## config.mk

```make
export PLATFORM = asap7
export DESIGN_NAME = kmer_extend_scheduler_flat
export DESIGN_NICKNAME = d
export VERILOG_FILES = /design/src/rtl/kmer_extend_scheduler_if.sv /design/src/rtl/kmer_extend_scheduler.sv /design/src/flat_wrapper.sv
export SDC_FILE = /design/constraint.sdc
export NUM_CORES = 1
export LEC_CHECK = 0
export BUFFER_PORTS_ARGS = -buffer_cell BUFx4_ASAP7_75t_R
export CAP_MARGIN = 20
export CORE_ASPECT_RATIO = 1.75
export CORE_MARGIN = 1
export CORE_UTILIZATION = 46
export CORNER = TC
export DETAILED_ROUTE_END_ITERATION = 7
export GPL_ROUTABILITY_DRIVEN = 0
export PLACE_DENSITY = 0.88
export SLEW_MARGIN = 15
export SYNTH_ARGS = -nofsm -noshare
export SYNTH_HDL_FRONTEND = slang
export SYNTH_SLANG_ARGS = --single-unit
```

## constraint.sdc

```tcl
# times in ps, capacitances in fF
create_clock -name clk -period 240 [get_ports clk]
set_input_delay 48 -clock clk [delete_from_list [all_inputs] [get_ports clk]]
set_output_delay 48 -clock clk [all_outputs]
set_load 2 [all_outputs]
```

## src/rtl/kmer_extend_scheduler_if.sv

```systemverilog
// rtl/kmer_extend_scheduler_if.sv - index, extender and fragment bundle for kmer_extend_scheduler
interface kmer_extend_scheduler_if #(
    parameter int MEM_LEN       = 128,
    parameter int INDICES_COUNT = 2,
    parameter int INDICE_LEN    = 5,
    parameter int FRAG_LEN      = 8,
    parameter int BASE_LEN      = 4
);
    logic                                      mem_load;
    logic [MEM_LEN-1:0]                        mem_data;
    logic                                      idx_valid;
    logic                                      idx_ready;
    logic [INDICE_LEN-1:0]                     idx_data;
    logic                                      idx_last;
    logic [MEM_LEN-1:0]                        ext_memory;
    logic [INDICES_COUNT*INDICE_LEN-1:0]       ext_indices;
    logic [INDICES_COUNT*FRAG_LEN*BASE_LEN-1:0] ext_kmers;
    logic                                      frag_valid;
    logic                                      frag_ready;
    logic [FRAG_LEN*BASE_LEN-1:0]              frag_data;
    logic                                      frag_err;
    logic                                      frag_last;
    logic                                      busy;

    modport master (
        input  mem_load, mem_data, idx_valid, idx_data, idx_last, ext_kmers, frag_ready,
        output idx_ready, ext_memory, ext_indices, frag_valid, frag_data, frag_err, frag_last, busy
    );

    modport slave (
        output mem_load, mem_data, idx_valid, idx_data, idx_last, ext_kmers, frag_ready,
        input  idx_ready, ext_memory, ext_indices, frag_valid, frag_data, frag_err, frag_last, busy
    );
endinterface

```

## src/rtl/kmer_extend_scheduler.sv

```systemverilog
// rtl/kmer_extend_scheduler.sv - batches k-mer indices into extend_kmers and streams out fragments
module kmer_extend_scheduler #(
    parameter int KMER_LEN      = 4,
    parameter int FRAG_LEN      = 8,
    parameter int BASE_LEN      = 4,
    parameter int MEM_LEN       = 128,
    parameter int INDICES_COUNT = 2,
    parameter int INDICE_LEN    = 5
) (
    input  logic                      clk,
    input  logic                      rst,
    kmer_extend_scheduler_if.master   bus
);
    localparam int FRAG_W = FRAG_LEN * BASE_LEN;
    localparam int CNT_W  = $clog2(INDICES_COUNT + 1);
    // Highest start index whose whole fragment still lies inside the read memory
    localparam logic [INDICE_LEN-1:0] MAX_IDX = INDICE_LEN'(MEM_LEN / BASE_LEN - FRAG_LEN);

    // A k-mer longer than its extended fragment makes the extender meaningless
    if (KMER_LEN > FRAG_LEN) begin : g_bad_kmer_len
        $error("KMER_LEN must not exceed FRAG_LEN");
    end

    typedef enum logic [1:0] {S_IDLE, S_COLLECT, S_EXTEND, S_DRAIN} state_t;

    state_t                                   state_q, state_d;
    logic [MEM_LEN-1:0]                       mem_q, mem_d;
    logic [INDICES_COUNT-1:0][INDICE_LEN-1:0] idx_q, idx_d;
    logic [INDICES_COUNT-1:0]                 bad_q, bad_d;
    logic [INDICES_COUNT-1:0][FRAG_W-1:0]     buf_q, buf_d;
    logic [CNT_W-1:0]                         cnt_q, cnt_d;
    logic [CNT_W-1:0]                         n_q, n_d;
    logic [CNT_W-1:0]                         rd_q, rd_d;
    logic                                     last_q, last_d;

    logic [INDICES_COUNT-1:0][FRAG_W-1:0]     kmers;
    logic [FRAG_W-1:0]                        cur_frag;
    logic                                     cur_bad;

    assign kmers           = bus.ext_kmers;
    assign bus.ext_memory  = mem_q;
    assign bus.ext_indices = idx_q;
    assign bus.busy        = (state_q != S_IDLE);

    // Select the buffered fragment and its bad flag for the current drain slot
    always_comb begin
        cur_frag = '0;
        cur_bad  = 1'b0;
        for (int s = 0; s < INDICES_COUNT; s++) begin
            if (rd_q == CNT_W'(s)) begin
                cur_frag = buf_q[s];
                cur_bad  = bad_q[s];
            end
        end
    end

    // Next-state and output logic of the collect / extend / drain sequencer
    always_comb begin
        state_d        = state_q;
        mem_d          = mem_q;
        idx_d          = idx_q;
        bad_d          = bad_q;
        buf_d          = buf_q;
        cnt_d          = cnt_q;
        n_d            = n_q;
        rd_d           = rd_q;
        last_d         = last_q;
        bus.idx_ready  = 1'b0;
        bus.frag_valid = 1'b0;
        bus.frag_data  = '0;
        bus.frag_err   = 1'b0;
        bus.frag_last  = 1'b0;

        case (state_q)
            S_IDLE: begin
                if (bus.mem_load) begin
                    mem_d   = bus.mem_data;
                    idx_d   = '0;
                    bad_d   = '0;
                    cnt_d   = '0;
                    state_d = S_COLLECT;
                end
            end

            S_COLLECT: begin
                bus.idx_ready = 1'b1;
                if (bus.idx_valid) begin
                    for (int s = 0; s < INDICES_COUNT; s++) begin
                        if (cnt_q == CNT_W'(s)) begin
                            idx_d[s] = bus.idx_data;
                            bad_d[s] = (bus.idx_data > MAX_IDX);
                        end
                    end
                    cnt_d = cnt_q + 1'b1;
                    if (cnt_d == CNT_W'(INDICES_COUNT) || bus.idx_last) begin
                        n_d     = cnt_d;
                        last_d  = bus.idx_last;
                        state_d = S_EXTEND;
                    end
                end
            end

            S_EXTEND: begin
                // Slots past the batch size are cleared so stale fragments never linger
                for (int s = 0; s < INDICES_COUNT; s++) begin
                    buf_d[s] = (CNT_W'(s) < n_q) ? kmers[s] : '0;
                end
                rd_d    = '0;
                state_d = S_DRAIN;
            end

            S_DRAIN: begin
                bus.frag_valid = 1'b1;
                bus.frag_data  = cur_bad ? '0 : cur_frag;
                bus.frag_err   = cur_bad;
                bus.frag_last  = last_q && (rd_q == n_q - 1'b1);
                if (bus.frag_ready) begin
                    if (rd_q == n_q - 1'b1) begin
                        cnt_d   = '0;
                        idx_d   = '0;
                        bad_d   = '0;
                        state_d = last_q ? S_IDLE : S_COLLECT;
                    end else begin
                        rd_d = rd_q + 1'b1;
                    end
                end
            end

            default: state_d = S_IDLE;
        endcase
    end

    // State and datapath registers, cleared by synchronous reset
    always_ff @(posedge clk) begin
        if (rst) begin
            state_q <= S_IDLE;
            mem_q   <= '0;
            idx_q   <= '0;
            bad_q   <= '0;
            buf_q   <= '0;
            cnt_q   <= '0;
            n_q     <= '0;
            rd_q    <= '0;
            last_q  <= 1'b0;
        end else begin
            state_q <= state_d;
            mem_q   <= mem_d;
            idx_q   <= idx_d;
            bad_q   <= bad_d;
            buf_q   <= buf_d;
            cnt_q   <= cnt_d;
            n_q     <= n_d;
            rd_q    <= rd_d;
            last_q  <= last_d;
        end
    end
endmodule

```

## src/flat_wrapper.sv

```systemverilog
// flat-port wrapper written by rule: the top's interface ports become plain ports
module kmer_extend_scheduler_flat 
#(
    parameter int KMER_LEN      = 4,
    parameter int FRAG_LEN      = 8,
    parameter int BASE_LEN      = 4,
    parameter int MEM_LEN       = 128,
    parameter int INDICES_COUNT = 2,
    parameter int INDICE_LEN    = 5
)
  (clk, rst, bus_mem_load, bus_mem_data, bus_idx_valid, bus_idx_data, bus_idx_last, bus_ext_kmers, bus_frag_ready, bus_idx_ready, bus_ext_memory, bus_ext_indices, bus_frag_valid, bus_frag_data, bus_frag_err, bus_frag_last, bus_busy);
  kmer_extend_scheduler_if #(.MEM_LEN(MEM_LEN), .INDICES_COUNT(INDICES_COUNT), .INDICE_LEN(INDICE_LEN), .FRAG_LEN(FRAG_LEN), .BASE_LEN(BASE_LEN)) bus_i ();
  input  logic clk;
  input  logic rst;
  input wire logic [$bits(bus_i.mem_load)-1:0] bus_mem_load;
  input wire logic [$bits(bus_i.mem_data)-1:0] bus_mem_data;
  input wire logic [$bits(bus_i.idx_valid)-1:0] bus_idx_valid;
  input wire logic [$bits(bus_i.idx_data)-1:0] bus_idx_data;
  input wire logic [$bits(bus_i.idx_last)-1:0] bus_idx_last;
  input wire logic [$bits(bus_i.ext_kmers)-1:0] bus_ext_kmers;
  input wire logic [$bits(bus_i.frag_ready)-1:0] bus_frag_ready;
  output wire logic [$bits(bus_i.idx_ready)-1:0] bus_idx_ready;
  output wire logic [$bits(bus_i.ext_memory)-1:0] bus_ext_memory;
  output wire logic [$bits(bus_i.ext_indices)-1:0] bus_ext_indices;
  output wire logic [$bits(bus_i.frag_valid)-1:0] bus_frag_valid;
  output wire logic [$bits(bus_i.frag_data)-1:0] bus_frag_data;
  output wire logic [$bits(bus_i.frag_err)-1:0] bus_frag_err;
  output wire logic [$bits(bus_i.frag_last)-1:0] bus_frag_last;
  output wire logic [$bits(bus_i.busy)-1:0] bus_busy;
  assign bus_i.mem_load = bus_mem_load;
  assign bus_i.mem_data = bus_mem_data;
  assign bus_i.idx_valid = bus_idx_valid;
  assign bus_i.idx_data = bus_idx_data;
  assign bus_i.idx_last = bus_idx_last;
  assign bus_i.ext_kmers = bus_ext_kmers;
  assign bus_i.frag_ready = bus_frag_ready;
  assign bus_idx_ready = bus_i.idx_ready;
  assign bus_ext_memory = bus_i.ext_memory;
  assign bus_ext_indices = bus_i.ext_indices;
  assign bus_frag_valid = bus_i.frag_valid;
  assign bus_frag_data = bus_i.frag_data;
  assign bus_frag_err = bus_i.frag_err;
  assign bus_frag_last = bus_i.frag_last;
  assign bus_busy = bus_i.busy;
  kmer_extend_scheduler #(.KMER_LEN(KMER_LEN), .FRAG_LEN(FRAG_LEN), .BASE_LEN(BASE_LEN), .MEM_LEN(MEM_LEN), .INDICES_COUNT(INDICES_COUNT), .INDICE_LEN(INDICE_LEN)) u_core (.clk(clk), .rst(rst), .bus(bus_i));
endmodule
```

==> impl_metrics.toml, run 1 <==
[placement]
placed_cells = 1613
hpwlAfterDp_mm = 2.68
place_area_um2 = 182
place_ws_ps = -35.3
numPortBuffers = 377

[timing]
hold_violations = 0
clock_skew_ps = 7.93
finalSetupViolations = 248
fmax_mhz = 2740
tns_ps = -13621
period_share_pct = 152
tightest_slew_ps = 69.7
whs_ps = 2.05
relSlewSlack_pct = 78.2
period_minus_slack_ps = 365
worst_slack_ps = -125
rsz0062_at_grt = "true"
report.final.slew_viol_count = 0

[pwr]
cellPowerDensity_nw_per_um2 = 14400
power_mw = 3.04
clock_power_share_pct = 24.2
p_int_mw = 2.17
p_seq_share_pct = 41.8
p_leak_nw = 240
p_sw_share_pct = 28.6
pwr-share-comb_pct = 33.9
ir_worst_vdd_v = 0.00660
switchingPower_uw = 869

[routing]
num_vias = 12000
ant_nets = 0
vias_per_cell = 6.97
routed_wl_mm = 4.30
firstDrtPassIters = 8
initialDrtViolationCount = 241
drc = 0
avgRoutedWirePerCell_um = 2.51

[worst_hold_path]
min_path_type = "input pin to flop"

[global_route]
grt_usage_pct = 12.8
grt_overflow = 0
grt_pass1_wl_mm = 6.07
first_global_vias = 11000
grt_max_degree = 31

[setup_path]
critPathSlowestCell = "DFFHQNx1"
worst-endpoint-required_ps = 192
cp_slowest_stage_delay_ps = 60
worstSetupPathType = "flop to output pin"
worstPathMaxFanout = 10
crit_arrival_ps = 317
end_kind = "output pin"
reg2reg_setup_slack_ps = -60
cp-start-kind = "flop"
crit_path_cell_trace = "BUFx3 -> INVx2 -> AO21x1 -> AND3x4 -> BUFx6f -> OA211x2 -> BUFx6f"
path_common_cell = "BUFx6f"

[final_layout]
antennaDiodeCount = 0
drive_above_1_share_pct = 62.4
multi_input_area_um2 = 66.3
area_delta_synth_final_pct = 55.6
seqCellArea_um2 = 62.1
post-route-util_pct = 72.9
nFillCells = 1003
fin_area_um2 = 212
num-nets-final = 1749
fin_cells = 1716

[cts]
cts-root-buf = "BUFx8"
clkLatencyLatePin_ps = 81
cts_buffers = 12
cts_tree = "built"
clock_sinks = 213
ctsHoldBuffers = 0
htreeDepth = 1
max-clock-path-buffers = 3
clkSlewWorstSetupHoldPaths_ps = 24

[synthesis]
synth_top_flop_cell = "DFFHQNx1"
syn_inst = 1078
ys_types = 30
yosysTopAreaCell = "DFFHQNx1"
ys_seq_area_share_pct = 45.7
synth_area_um2 = 136
ys.warnings.count = 1
synth_area_leaders = "DFFHQNx1 46%, OA211x2 15%, NAND2x1 11%"
ys_ff_latch = 213
syn_area_per_cell_um2 = 0.126
ys_async_sr_fraction_pct = 0
synth_nets = 1281
synth_top_area_share_pct = 45.7

[floorplanning]
fp.dieW_um = 15.0
start_util_pct = 46.8
coreArea_um2 = 290
die_h_um = 24.7
num_rows = 83
die-area_um2 = 371
ios = 378

[job]
cap_violations = 0

[status]
failed_checks = "setup timing"
status = "finished with violations"
cells by family (layout without fill, tap and decap cells):
kind of cell	count (synthesis)	after routing	synth area share, %
buffers and inverters	279	751	11.0
AOI/OAI and AO/OA	272	272	22.8
xor gates and xnor gates	3	3	0.354
DFF	213	213	45.7
and+or+nand+nor	311	311	20.2
path summary, 6_finish.rpt:
kind	start	end	depth (start not counted)
worst max-delay path	u_core.rd_q[0]$_SDFFE_PP0P_	bus_frag_data[23]	7
worst min-delay path	bus_mem_data[119]	u_core.bus.ext_memory[119]$_SDFFE_PP0P_	2
worst max register to register	u_core.state_q[1]$_SDFFE_PP0P_	u_core.bus.ext_memory[96]$_SDFFE_PP0P_	8
worst min register to register	u_core.bus.ext_indices[2]$_SDFFE_PP0P_	u_core.bus.ext_indices[2]$_SDFFE_PP0P_	2
worst max-delay path: cells and delay by family, from the launching register on:
kind | cells | cell delay (ps)
AOI/OAI and AO/OA | 2 | 65
DFF | 1 | 60
buffers and inverters | 4 | 74
and+or+nand+nor | 1 | 32
cell type report:
cell class,count,area share (%)
Inverter,196,4.12
Clock inverter,1,0.0345
Tap cell,166,2.29
Timing Repair Buffer,537,30.8
Clock buffer,17,2.05
Multi-Input combinational cell,586,31.3
Sequential cell,213,29.4
layout by cell type, fill, tap and decap left out, types with 3 or more instances in the layout:
cell type,count
BUFx4,334
DFFHQNx1,213
INVx1,191
OA211x2,170
NAND2x2,109
BUFx6f,75
BUFx3,65
NAND2x1,59
AND2x2,52
AND3x1,45
BUFx12f,42
AO21x1,31
AO22x2,29
NOR2x1,26
OA21x2,22
BUFx4f,17
BUFx16f,13
AO21x2,7
OR3x1,4
AOI21x1,4
AND2x4,3
NOR2x2,3
AND4x2,3
AO22x1,3
BUFx8,3
BUFx10,3
repair_timing:
item,in CTS,in global routing
pin swaps,120,44
endpoints found under the setup margin,247,277
setup buffers,19,39
gates cloned,35,2
gates resized for setup,288,117
power by group through the flow:
stage,clock network (mW),logic (mW),registers [mW]
after floorplan,0,0.423,1.28
after detailed placement,0,0.717,1.29
after global placement,0,0.708,1.29
final,0.736,1.03,1.27
after CTS,0.734,0.957,1.27
after global routing,0.763,1.06,1.27
state kept, by name, summed over array words and instances (netlist names):
signal / flops
u_core.last_q: 1
u_core.n_q: 2
u_core.state_q: 2
u_core.buf_q: 64
u_core.cnt_q: 2
u_core.bus.ext_memory: 128
u_core.bus.ext_indices: 10
u_core.rd_q: 2
u_core.bad_q: 2
Yosys cell counts, types with 2 or more instances:
cell      number
AND3x1        47
AO21x1        32
BUFx6f         3
AND2x2        55
AND4x2         3
NOR2x1        28
BUFx3          3
AOI21x1        4
DFFHQNx1     213
INVx1        195
NAND2x1      168
OA211x2      170
OR3x1          6
AO221x1        2
OA21x2        22
BUFx2         76
AO21x2         6
XOR2x2         2
AO22x1        32
layer usage:
metal  wire, um  global-route usage, %  up-vias
M1            -                      -     4440
M2         1370                   26.8     6305
M3         2160                   26.5     1066
M4          614                   5.66      146
M5          159                   3.25        4
M6            1                      0        0
M7            0                      0        -
Power figures use the tool's default switching activity.
==> inputs of run 2 (changes only) <==
REMOVE_ABC_BUFFERS = 1   (was not set)
==> run 2 against run 1 <==
Compared with the run above:
- the flow still finishes with violations (setup timing)
- maximum frequency is 0.57% higher
- clock power is 5.3% higher
- design area is 0.95% higher
- clock skew is 1.6 ps lower
- global-route usage is 0.90 points higher
- core utilization is 0.69 points higher
- via count is 0.13% higher
- hold slack better by 1.2 ps
- combinational power is 4% higher
- register-to-register slack worse by 5 ps
- routed wire length is 5.9% higher
- sequential share of layout area is 0.28 points lower
- critical endpoint is now bus_frag_data[22]
- largest cell class unchanged
==> impl_metrics.toml, run 2 (same netlist as run 1, synthesis figures left out) <==
[status]
status = "finished with violations"
failed_checks = "setup timing"

[timing]
tns_ps = -13701
tightest_slew_ps = 128
report.final.slew_viol_count = 0
whs_ps = 3.21
worst_slack_ps = -123
relSlewSlack_pct = 60.0
hold_violations = 0
rsz0062_at_grt = "true"
fmax_mhz = 2750
clock_skew_ps = 6.35
finalSetupViolations = 246
period_minus_slack_ps = 363
period_share_pct = 151

[final_layout]
area_delta_synth_final_pct = 57.1
antennaDiodeCount = 0
num-nets-final = 1754
layout_common_cells = "330 x BUFx4, 213 x DFFHQNx1, 192 x INVx1"
fin_cells = 1723
fin_area_um2 = 214
layout_commonest_cell = "BUFx4"
post-route-util_pct = 73.5
largest_register_ff_count = 128
drive_above_1_share_pct = 63.6

[routing]
routed_wl_mm = 4.56
firstDrtPassIters = 6
drc = 0
initialDrtViolationCount = 269
ant_nets = 0
num_vias = 12000
avgRoutedWirePerCell_um = 2.64
vias_per_cell = 6.95

[pwr]
ir_worst_vdd_v = 0.00804
power_mw = 3.11
switchingPower_uw = 893
p_sw_share_pct = 28.7
p_seq_share_pct = 40.9
p_int_mw = 2.22
pwr-share-comb_pct = 34.2
p_leak_nw = 242
clock_power_share_pct = 24.9
cellPowerDensity_nw_per_um2 = 14600

[placement]
placed_cells = 1598
place_ws_ps = -37.1
numPortBuffers = 377
place_area_um2 = 180
hpwlAfterDp_mm = 2.75

[global_route]
grt_overflow = 0
first_global_vias = 11200
grt_max_degree = 76
grt_pass1_wl_mm = 6.38
grt_usage_pct = 13.7

[cts]
clkLatencyLatePin_ps = 80
clock_sinks = 213
max-clock-path-buffers = 3
htreeDepth = 1
cts_buffers = 12
clkSlewWorstSetupHoldPaths_ps = 23
cts-root-buf = "BUFx8"
cts_tree = "built"

[setup_path]
crit_arrival_ps = 315
worstSetupPathType = "flop to output pin"
worst-endpoint-required_ps = 192
end_kind = "output pin"
worstPathMaxFanout = 7
cp-start-kind = "flop"

[floorplanning]
start_util_pct = 46.8
die_h_um = 24.7
die-area_um2 = 371
fp.dieW_um = 15.0
coreArea_um2 = 290
num_rows = 83
ios = 378

[worst_hold_path]
min_path_type = "input pin to flop"

[job]
cap_violations = 0
-- run 2: cell count changes in the layout (fill, tap and decap cells not counted), sizes merged --
cell / delta
BUF: +7
INV: -1
OAI21: +1
-- run 2: final cells by class --
class | instances | area [um2]
fillers | 1038 | 76.8
multi-input cells | 587 | 67.5
repair buffers | 541 | 65.7
flip-flops and latches | 213 | 62.1
inverters | 196 | 8.68
well taps | 166 | 4.84
clock buffers | 20 | 4.81
-- run 2: power groups by stage --
| stage | Sequential (mW) | Clock, mW | Combinational [mW] |
|---|---|---|---|
| after floorplan | 1.29 | 0 | 0.525 |
| after global placement | 1.29 | 0 | 0.702 |
| after detailed placement | 1.29 | 0 | 0.709 |
| after CTS | 1.28 | 0.772 | 0.968 |
| after global routing | 1.28 | 0.800 | 1.10 |
| final | 1.27 | 0.775 | 1.07 |
-- run 2: layer usage --
layer / global-route usage (%) / share of wire, % / wire [um]
M2: 26.2 / 31 / 1390
M3: 29.2 / 51 / 2340
M4: 5.28 / 12 / 529
M5: 5.97 / 6.5 / 294
M6: 0 / 0.022 / 1
M7: 0 / 0.066 / 3
-- run 2: worst paths after layout --
check                                               from                                      to  slack [ps]  cells after the start
setup reg to reg          u_core.state_q[0]$_SDFFE_PP0P_          u_core.state_q[0]$_SDFFE_PP0P_         -65                     10
setup / recovery             u_core.rd_q[0]$_SDFFE_PP0P_                       bus_frag_data[22]        -123                      6
hold reg to reg   u_core.bus.ext_indices[4]$_SDFFE_PP0P_  u_core.bus.ext_indices[4]$_SDFFE_PP0P_          76                      2
hold / removal                          bus_mem_data[24]  u_core.bus.ext_memory[24]$_SDFFE_PP0P_           3                      2
-- run 2: what timing repair did --
item	CTS	global route
resized for setup	333	114
endpoints found under the setup margin	222	284
pin swaps	130	45
cloned	40	3
setup buffers	30	43
hold buffers	0	0
-- run 2: critical path, cell delays in order (launching register included) --
cell and delay [ps]:
DFFHQNx1 61, AND2x2 29, AO21x1 26, AND3x4 33, BUFx6f 24, OA211x2 39, BUFx6f 20
==> inputs of run 3 (changes only) <==
CORE_UTILIZATION = 45   (was 46)
PLACE_DENSITY = 0.86   (was 0.88)
==> run 3 against run 2 <==
Compared with the run above:
- the flow still finishes with violations (setup timing)
- final cell count fell by 0.93%
- design area fell by 2.0%
- total power fell by 2.9%
- non-clock buffer count shrank 18
- die area up 2.0%
- clock power shrank 5.7%
- setup slack got worse by 0.64 ps
- sequential power about the same
- largest power group unchanged
==> impl_metrics.toml, run 3 (same netlist as run 1, synthesis figures left out) <==
[status]
status = "finished with violations"
failed_checks = "setup timing"

[cts]
cts_buffers = 12
ctsHoldBuffers = 0
cts_tree = "built"
cts-root-buf = "BUFx8"
htreeDepth = 1
clkSlewWorstSetupHoldPaths_ps = 21
max-clock-path-buffers = 3
clock_sinks = 213
clkLatencyLatePin_ps = 80

[setup_path]
crit_path_cell_trace = "AND2x2 -> AO21x1 -> AND3x2 -> BUFx6f -> OA211x2 -> BUFx4"
worstSetupPathType = "flop to output pin"
end_kind = "output pin"
cp_slowest_stage_delay_ps = 61
worst_path_dominant_cell_family = "compound AO/OA/AOI/OAI gates"
critPathSlowestCell = "DFFHQNx1"
worstPathMaxFanout = 13
worst-endpoint-required_ps = 192
crit_arrival_ps = 316
cp-start-kind = "flop"
path_buf_inv = 2

[final_layout]
area_delta_synth_final_pct = 53.9
layout_common_cells = "372 x BUFx4, 213 x DFFHQNx1, 192 x INVx1"
largest_register_ff_count = 128
drive_above_1_share_pct = 62.3
antennaDiodeCount = 0
num-nets-final = 1736
layout_commonest_cell = "BUFx4"

[pwr]
p_leak_nw = 232
cellPowerDensity_nw_per_um2 = 14500
ir_worst_vdd_v = 0.00614
power_mw = 3.02

[routing]
vias_per_cell = 6.86
num_vias = 11700
wl_m3_mm = 2.21
ant_nets = 0
avgRoutedWirePerCell_um = 2.56
wl_m2_mm = 1.33
firstDrtPassIters = 4
wl_m4_um = 539
routed_wl_mm = 4.36
drc = 0
initialDrtViolationCount = 313

[global_route]
grt_usage_pct = 13.0
first_global_vias = 11200
grt_pass1_wl_mm = 6.22
grt_max_degree = 87
grt_overflow = 0

[placement]
numPortBuffers = 377
hpwlAfterDp_mm = 2.74

[timing]
relSlewSlack_pct = 68.0
worst_slack_ps = -124
hold_violations = 0
rsz0062_at_grt = "true"
tns_ps = -11356
period_share_pct = 152
tightest_slew_ps = 102
clock_skew_ps = 6.46
finalSetupViolations = 245
report.final.slew_viol_count = 0
fmax_mhz = 2750
period_minus_slack_ps = 364

[floorplanning]
coreArea_um2 = 296
die-area_um2 = 378
fp.dieW_um = 15.1
start_util_pct = 45.9
die_h_um = 25.0
ios = 378
num_rows = 84

[worst_hold_path]
min_path_type = "input pin to flop"

[job]
cap_violations = 0
==> run 3: worst register-to-register path: stages, from the launching register on <==
cell and delay, ps:
DFFHQNx1 64, BUFx3 28, BUFx6f 19, BUFx6f 18
BUFx6f 17, AND2x4 22, OA21x2 39, BUFx6f 28
AO22x1 24, AND2x2 20
==> run 3: area by class of cell <==
cell class | count | area (um2)
clock buffer | 18 | 4.18
clock inverter | 2 | 0.423
fill | 1180 | 87.1
inverter | 196 | 8.66
multi-input combinational | 587 | 66.8
sequential | 213 | 62.1
tap | 168 | 4.90
timing repair buffer | 523 | 62.2
==> run 3: worst paths after layout <==
kind / startpoint / end / slack [ps] / depth (start not counted)
setup / recovery: u_core.rd_q[0]$_SDFFE_PP0P_ / bus_frag_data[18] / -124 / 6
hold / removal: bus_mem_data[18] / u_core.bus.ext_memory[18]$_SDFFE_PP0P_ / 5 / 2
setup reg to reg: u_core.state_q[0]$_SDFFE_PP0P_ / u_core.buf_q[18]$_SDFFE_PP0P_ / -53 / 9
hold reg to reg: u_core.bus.ext_indices[2]$_SDFFE_PP0P_ / u_core.bus.ext_indices[2]$_SDFFE_PP0P_ / 75 / 2
==> run 3: stage by stage <==
stage | instances | util, % | hold slack, ps | cell area [um2] | setup WS [ps]
finish | 1707 | 70.6 | 4.81 | 209 | -124
floorplan | 995 | - | 42.7 | 130 | -844
detailed placement | 1602 | 60.8 | 74.2 | 180 | -47.3
global route | 1707 | 70.6 | 2.45 | 209 | -137
CTS | 1684 | 69.0 | 4.36 | 204 | -125
global placement | 1602 | 60.8 | 74.6 | 180 | -45.2
==> run 3: what timing repair did <==
item	4_1_cts	5_1_grt
setup buffers	24	31
pin swaps	140	63
setup endpoints to repair	240	260
resized for setup	293	88
gates cloned	40	4
==> run 3: report_power, final <==
group / switching (mW) / internal, mW / total [mW]
Clock: 0.368 / 0.363 / 0.731
Combinational: 0.422 / 0.594 / 1.02
Sequential: 0.0866 / 1.19 / 1.28
==> run 3: layer usage <==
| metal | track usage (%) | up-vias |
|---|---|---|
| M1 | - | 4418 |
| M2 | 24.9 | 6140 |
| M3 | 28.2 | 937 |
| M4 | 5.04 | 216 |
| M5 | 5.08 | 2 |
| M6 | 0 | 0 |
| M7 | 0 | - |
